$ cat src/rtl/fifo_rd_ctrl.sv
// Read-side pointer controller for the async FIFO: write-pointer synchroniser, read pointers, empty/underflow.
// Define RPTR_LEVEL_EN to enable the registered fill-level output; otherwise level is tied to 0.
module fifo_rd_ctrl #(
    parameter int PTR_WIDTH   = 4,
    parameter int SYNC_STAGES = 2
) (
    input  logic                 wclk,
    input  logic                 wrst_n,
    input  logic                 r_en,
    input  logic                 clr_underflow,
    input  logic [PTR_WIDTH-1:0] g_wptr_async,
    output logic [PTR_WIDTH-1:0] b_rptr,
    output logic [PTR_WIDTH-1:0] g_rptr,
    output logic                 empty,
    output logic                 rd_valid,
    output logic                 underflow,
    output logic [PTR_WIDTH-1:0] level
);

    localparam int unsigned NS = SYNC_STAGES;
    localparam int unsigned PW = PTR_WIDTH;

    logic [PTR_WIDTH-1:0] sync_q [SYNC_STAGES];
    logic [PTR_WIDTH-1:0] g_wptr_sync;
    logic [PTR_WIDTH-1:0] b_rptr_next;
    logic [PTR_WIDTH-1:0] g_rptr_next;
    logic                 rd_acc;

    // Plain flop chain only: nothing may sit between synchroniser stages.
    always_ff @(posedge wclk or negedge wrst_n) begin
        if (!wrst_n) begin
            for (int unsigned i = 0; i < NS; i++) sync_q[i] <= '0;
        end else begin
            sync_q[0] <= g_wptr_async;
            for (int unsigned i = 1; i < NS; i++) sync_q[i] <= sync_q[i-1];
        end
    end

    assign g_wptr_sync = sync_q[SYNC_STAGES-1];

    always_comb begin
        rd_acc      = r_en & ~empty;
        b_rptr_next = b_rptr + PTR_WIDTH'(rd_acc);
        g_rptr_next = b_rptr_next ^ (b_rptr_next >> 1);
    end

    always_ff @(posedge wclk or negedge wrst_n) begin
        if (!wrst_n) begin
            b_rptr    <= '0;
            g_rptr    <= '0;
            empty     <= 1'b1;
            rd_valid  <= 1'b0;
            underflow <= 1'b0;
        end else begin
            b_rptr   <= b_rptr_next;
            g_rptr   <= g_rptr_next;
            empty    <= (g_rptr_next == g_wptr_sync);
            rd_valid <= rd_acc;
            if (r_en & empty)
                underflow <= 1'b1;
            else if (clr_underflow)
                underflow <= 1'b0;
        end
    end

`ifdef RPTR_LEVEL_EN
    logic [PTR_WIDTH-1:0] b_wptr_sync;

    // Bit i of the binary pointer is the XOR of all Gray bits from i upward.
    always_comb begin
        b_wptr_sync = '0;
        for (int unsigned i = 0; i < PW; i++) b_wptr_sync[i] = ^(g_wptr_sync >> i);
    end

    always_ff @(posedge wclk or negedge wrst_n) begin
        if (!wrst_n)
            level <= '0;
        else
            level <= b_wptr_sync - b_rptr_next;
    end
`else
    assign level = '0;
`endif

endmodule

$ cat config.mk
export PLATFORM = ihp-sg13g2
export DESIGN_NAME = fifo_rd_ctrl
export DESIGN_NICKNAME = d
export VERILOG_FILES = /design/src/rtl/fifo_rd_ctrl.sv
export SDC_FILE = /design/constraint.sdc
export NUM_CORES = 1
export LEC_CHECK = 0
export BUFFER_PORTS_ARGS = -buffer_cell sg13g2_buf_2
export CAP_MARGIN = 20
export CORE_AREA = 20 20 83 86
export DETAILED_ROUTE_END_ITERATION = 10
export DIE_AREA = 0 0 103 106
export HOLD_SLACK_MARGIN = 0.12
export PLACE_DENSITY = 0.58
export SLEW_MARGIN = 10
export SYNTH_ARGS = -nofsm -noshare
export SYNTH_HDL_FRONTEND = slang
export SYNTH_SLANG_ARGS = --single-unit
$ cat constraint.sdc
create_clock -name wclk -period 1.09 [get_ports wclk]
set_input_delay 0.218 -clock wclk [delete_from_list [all_inputs] [get_ports wclk]]
set_output_delay 0.218 -clock wclk [all_outputs]
set_load 0.02 [all_outputs]
# Yosys cells after proc, flatten, opt, wreduce, memory -nomap -nowiden
# Index checks and enable logic that the tools add are counted.
# classes
n_bitwise	4
reduce_logical	1
mul	0
add_sub_neg	1
n_shift	0
mux	2
div	0
n_eq_ne	1
n_lt_le_gt_ge	0
# op_table
op	count
$add A4 B1 Y4	1
$eq A4 B4 Y1	1
$xor A4 B3 Y4	1
$and A1 B1 Y1	2
$mux W1	2
$reduce_bool A2 Y1	1
$not A1 Y1	1
# totals
rom_bits	0
inputBits	8
latchBits	0
mem_bits_rw	0
wordCells	16
memories	0
register_bits	19

# Depth between registers and ports, before layout
# logic_depth
word_depth	5
mapped_depth	4
mapped_depth_nobuf	4

# Worst setup path before layout
# OpenSTA, ideal clock, no wires.
# synth_timing
path_type	flip-flop to flip-flop
startpoint	register b_rptr[0]
endpoint	register empty
slack_ps	203
arrival_time_ps	754
required_time_ps	957
stages_incl_launch_ff	5
period_less_slack_ps	887
cell_sequence	dfrbpq_1 -> and4_2 -> nand2_2 -> xnor2_1 -> nand4_1
# synth_between
elab_chain_cells	3
# synth_lines
item	line	rtl
from (decl)	12	output logic [PTR_WIDTH-1:0] b_rptr,
from (signal assigned)	55	b_rptr <= b_rptr_next;
$add A4 B1 Y4	43	b_rptr_next = b_rptr + PTR_WIDTH'(rd_acc);
$xor A4 B3 Y4	44	g_rptr_next = b_rptr_next ^ (b_rptr_next >> 1);
$eq A4 B4 Y1	57	empty <= (g_rptr_next == g_wptr_sync);
to (signal assigned)	57	
to (decl)	14	output logic empty,
# Every way passes these cells.
# A chain may end at the register's enable or synchronous reset.

# Worst setup path after layout
# layout_timing
startpoint	register b_rptr[1]
endpoint	register empty
# Same word-level chain as after synthesis.

==> results.ini <==
[cells_and_area]
design_area_um2 = 1530
num_antenna_cells = 0
drive_gt1_share_pct = 35.9
syn_to_final_growth_pct = 22.8
nets = 86

[global_route]
antenna_found_initial = 0
grt_max_degree = 9
grt_pass1_wl_um = 2860
grtUsageTotal_pct = 2.70
grt_pass1_vias = 394
gr-total-overflow = 0

[routing]
wl_per_cell_um = 22.9
drt_iter0_drc = 32
drc = 0
viasPerCell = 4.60
vias = 359
ant_nets = 0
wl_metal3_um = 752
drt_pass1_iterations = 2
wl_um = 1790
metal4_length_um = 0
wl_metal2_um = 1030
routed.top_layer = Metal3

[die]
tap_cells = 0
die_x_um = 103
die_area_um2 = 10900
fp-row-count = 16
ioPinCount = 23
die_h_um = 106
start_util_pct = 33.1
core_um2 = 3770

[clock_tree]
clock_latency_ps = 190
root_buffer = buf_2
tritoncts = built
clock_sinks = 18
path_clk_slew_ps = 50
clk_path_buf_depth = 2
numCtsBuffers = 5
h-tree-depth = 2

[timing]
max_freq_ghz = 1.14
drv_fanout = 0
setup_viol = 0
finalMaxSlewViolations = 0
fin_tns_setup_ps = 0
rsz0062_at_grt = no
slew_headroom_pct = 91.8
tightest_slew_ps = 207
hold_viol = 0
worst_slack_ps = 214
skew_ps = 4.56
post-route-period-util_pct = 80.3
fin_crit_ps = 876

[synth]
syn_area_per_cell_um2 = 25.5
netlist_instances = 49
yosys_register_bits = 18
synth.distinct_cells = 16
yosysWarnings = 1
synthesis.area_um2 = 1250
seq_area_frac_synth_pct = 70.5

[place]
gp_congestion = 0.485
pre_cts_slack_ps = 166
placed_cell_area_um2 = 1410
portBuffers = 18
hpwl_um = 1390

[power_and_ir_drop]
p_leak_nw = 147
power_switching_uw = 545
powerDensity_nw_per_um2 = 1360
p_clk_share_pct = 11.2
p_comb_share_pct = 28.4
p_seq_share_pct = 60.4
finalPower_mw = 2.08
power_switching_share_pct = 26.1
p_int_mw = 1.54
ir_drop_uv = 4810

[critical_path]
required_ps = 1160
crit_fanout = 5
cp.arrival_ps = 940
cpPeakStageDelay_ps = 260
crit_slowest_cell = dfrbpq_1
start_kind = flop
critical_path_class = reg -> reg
path_cells = and4_2 > nand2_2 > xnor2_1 > nand4_1
reg2reg_slack_ps = 210
worstSetupEndpointType = flop

[job]
cap_violations = 0

[status]
status = complete, no violations

[min_path]
hp-class = reg -> reg

## metal layers
metal / vias up / track usage [%]
Metal5: - / 0
Metal1: 218 / -
Metal2: 141 / 7.36
Metal4: 0 / 0
Metal3: 0 / 3.95
## cells in the final DEF, fill, tap and decap left out, types with 2 or more instances in the layout
| master | n |
|---|---|
| buf_2 | 23 |
| inv_1 | 3 |
| xor2_1 | 2 |
| tielo | 4 |
| xnor2_1 | 12 |
| dlygate4sd3_1 | 4 |
| dfrbpq_1 | 18 |
| buf_1 | 2 |
## cell type report
type	instances	area (um^2)
clock buffer	5	45.4
clock inverter	2	10.9
fill	237	2240
inverter	1	5.44
multi-input combinational	24	319
sequential	18	882
tie	4	29.0
timing repair buffer	24	243
## cell usage after synthesis
master    instances  share of area [%]
nor2b_2           1                1.0
nor2_2            1               0.87
xnor2_1          12                 14
nand2_2           1               0.87
a21o_1            1                1.0
tielo             1               0.58
nor2b_1           1               0.73
and2_1            1               0.73
a21oi_2           1                1.2
and4_2            1                1.3
inv_1             1               0.44
buf_1             5                2.9
nand4_1           1               0.87
nand3_1           1               0.73
dfrbpq_1         18                 71
xor2_1            2                2.3
## state kept, by name (all words and copies together), names as in the netlist
register,count
b_rptr,4
empty,1
g_rptr,3
g_wptr_sync,4
rd_valid,1
sync_q,4
underflow,1
## per-stage QoR
step	util (%)	std cells	hold WS [ps]
2_1_floorplan	-	52	184
4_1_cts	40.7	78	195
5_1_grt	40.7	78	200
3_5_place_dp	37.5	67	184
6_report	40.7	78	192
3_3_place_gp	37.5	67	184
## critical path: cells and delay by family (launching register included)
kind	cells	cell delay, ps
XOR/XNOR	1	90
AND/OR/NAND/NOR	3	410
flip-flops	1	260
## power groups by stage
| stage | logic [mW] | clock network [mW] | registers [mW] |
|---|---|---|---|
| 3_3_place_gp | 0.596 | 0 | 1.27 |
| 6_report | 0.591 | 0.234 | 1.26 |
| 3_5_place_dp | 0.597 | 0 | 1.28 |
| 5_1_grt | 0.652 | 0.269 | 1.29 |
| 4_1_cts | 0.605 | 0.242 | 1.26 |
| 2_1_floorplan | 0.312 | 0 | 1.34 |
## path summary, 6_finish.rpt
path,start,endpoint,depth (start not counted)
worst min register to register,sync_q[5]$_DFF_PN0_,g_wptr_sync[1]$_DFF_PN0_,0
worst min-delay path,sync_q[5]$_DFF_PN0_,g_wptr_sync[1]$_DFF_PN0_,0
max in group asynchronous,wrst_n,b_rptr[1]$_DFF_PN0_,2
worst max register to register,b_rptr[1]$_DFF_PN0_,empty$_DFF_PN1_,4
worst max-delay path,b_rptr[1]$_DFF_PN0_,empty$_DFF_PN1_,4
min in group asynchronous,wrst_n,sync_q[4]$_DFF_PN0_,1
## cells by family after synthesis
kind of cell    count (synthesis)  share of synthesized area [%]
xor+xnor                       14                           16.3
simple gates                    8                           7.11
compound gates                  2                           2.18
other cells                     1                          0.581
buf+inv                         6                           3.34
flops                          18                           70.5
## repair_timing
action                                  in CTS  in global routing
setup buffers                                0                  0
hold endpoints to repair                     4                  0
hold buffers                                 4                  0
endpoints found under the setup margin       0                  0
resized for setup                            0                  0
Note: power is estimated with default switching activity, not from simulation.
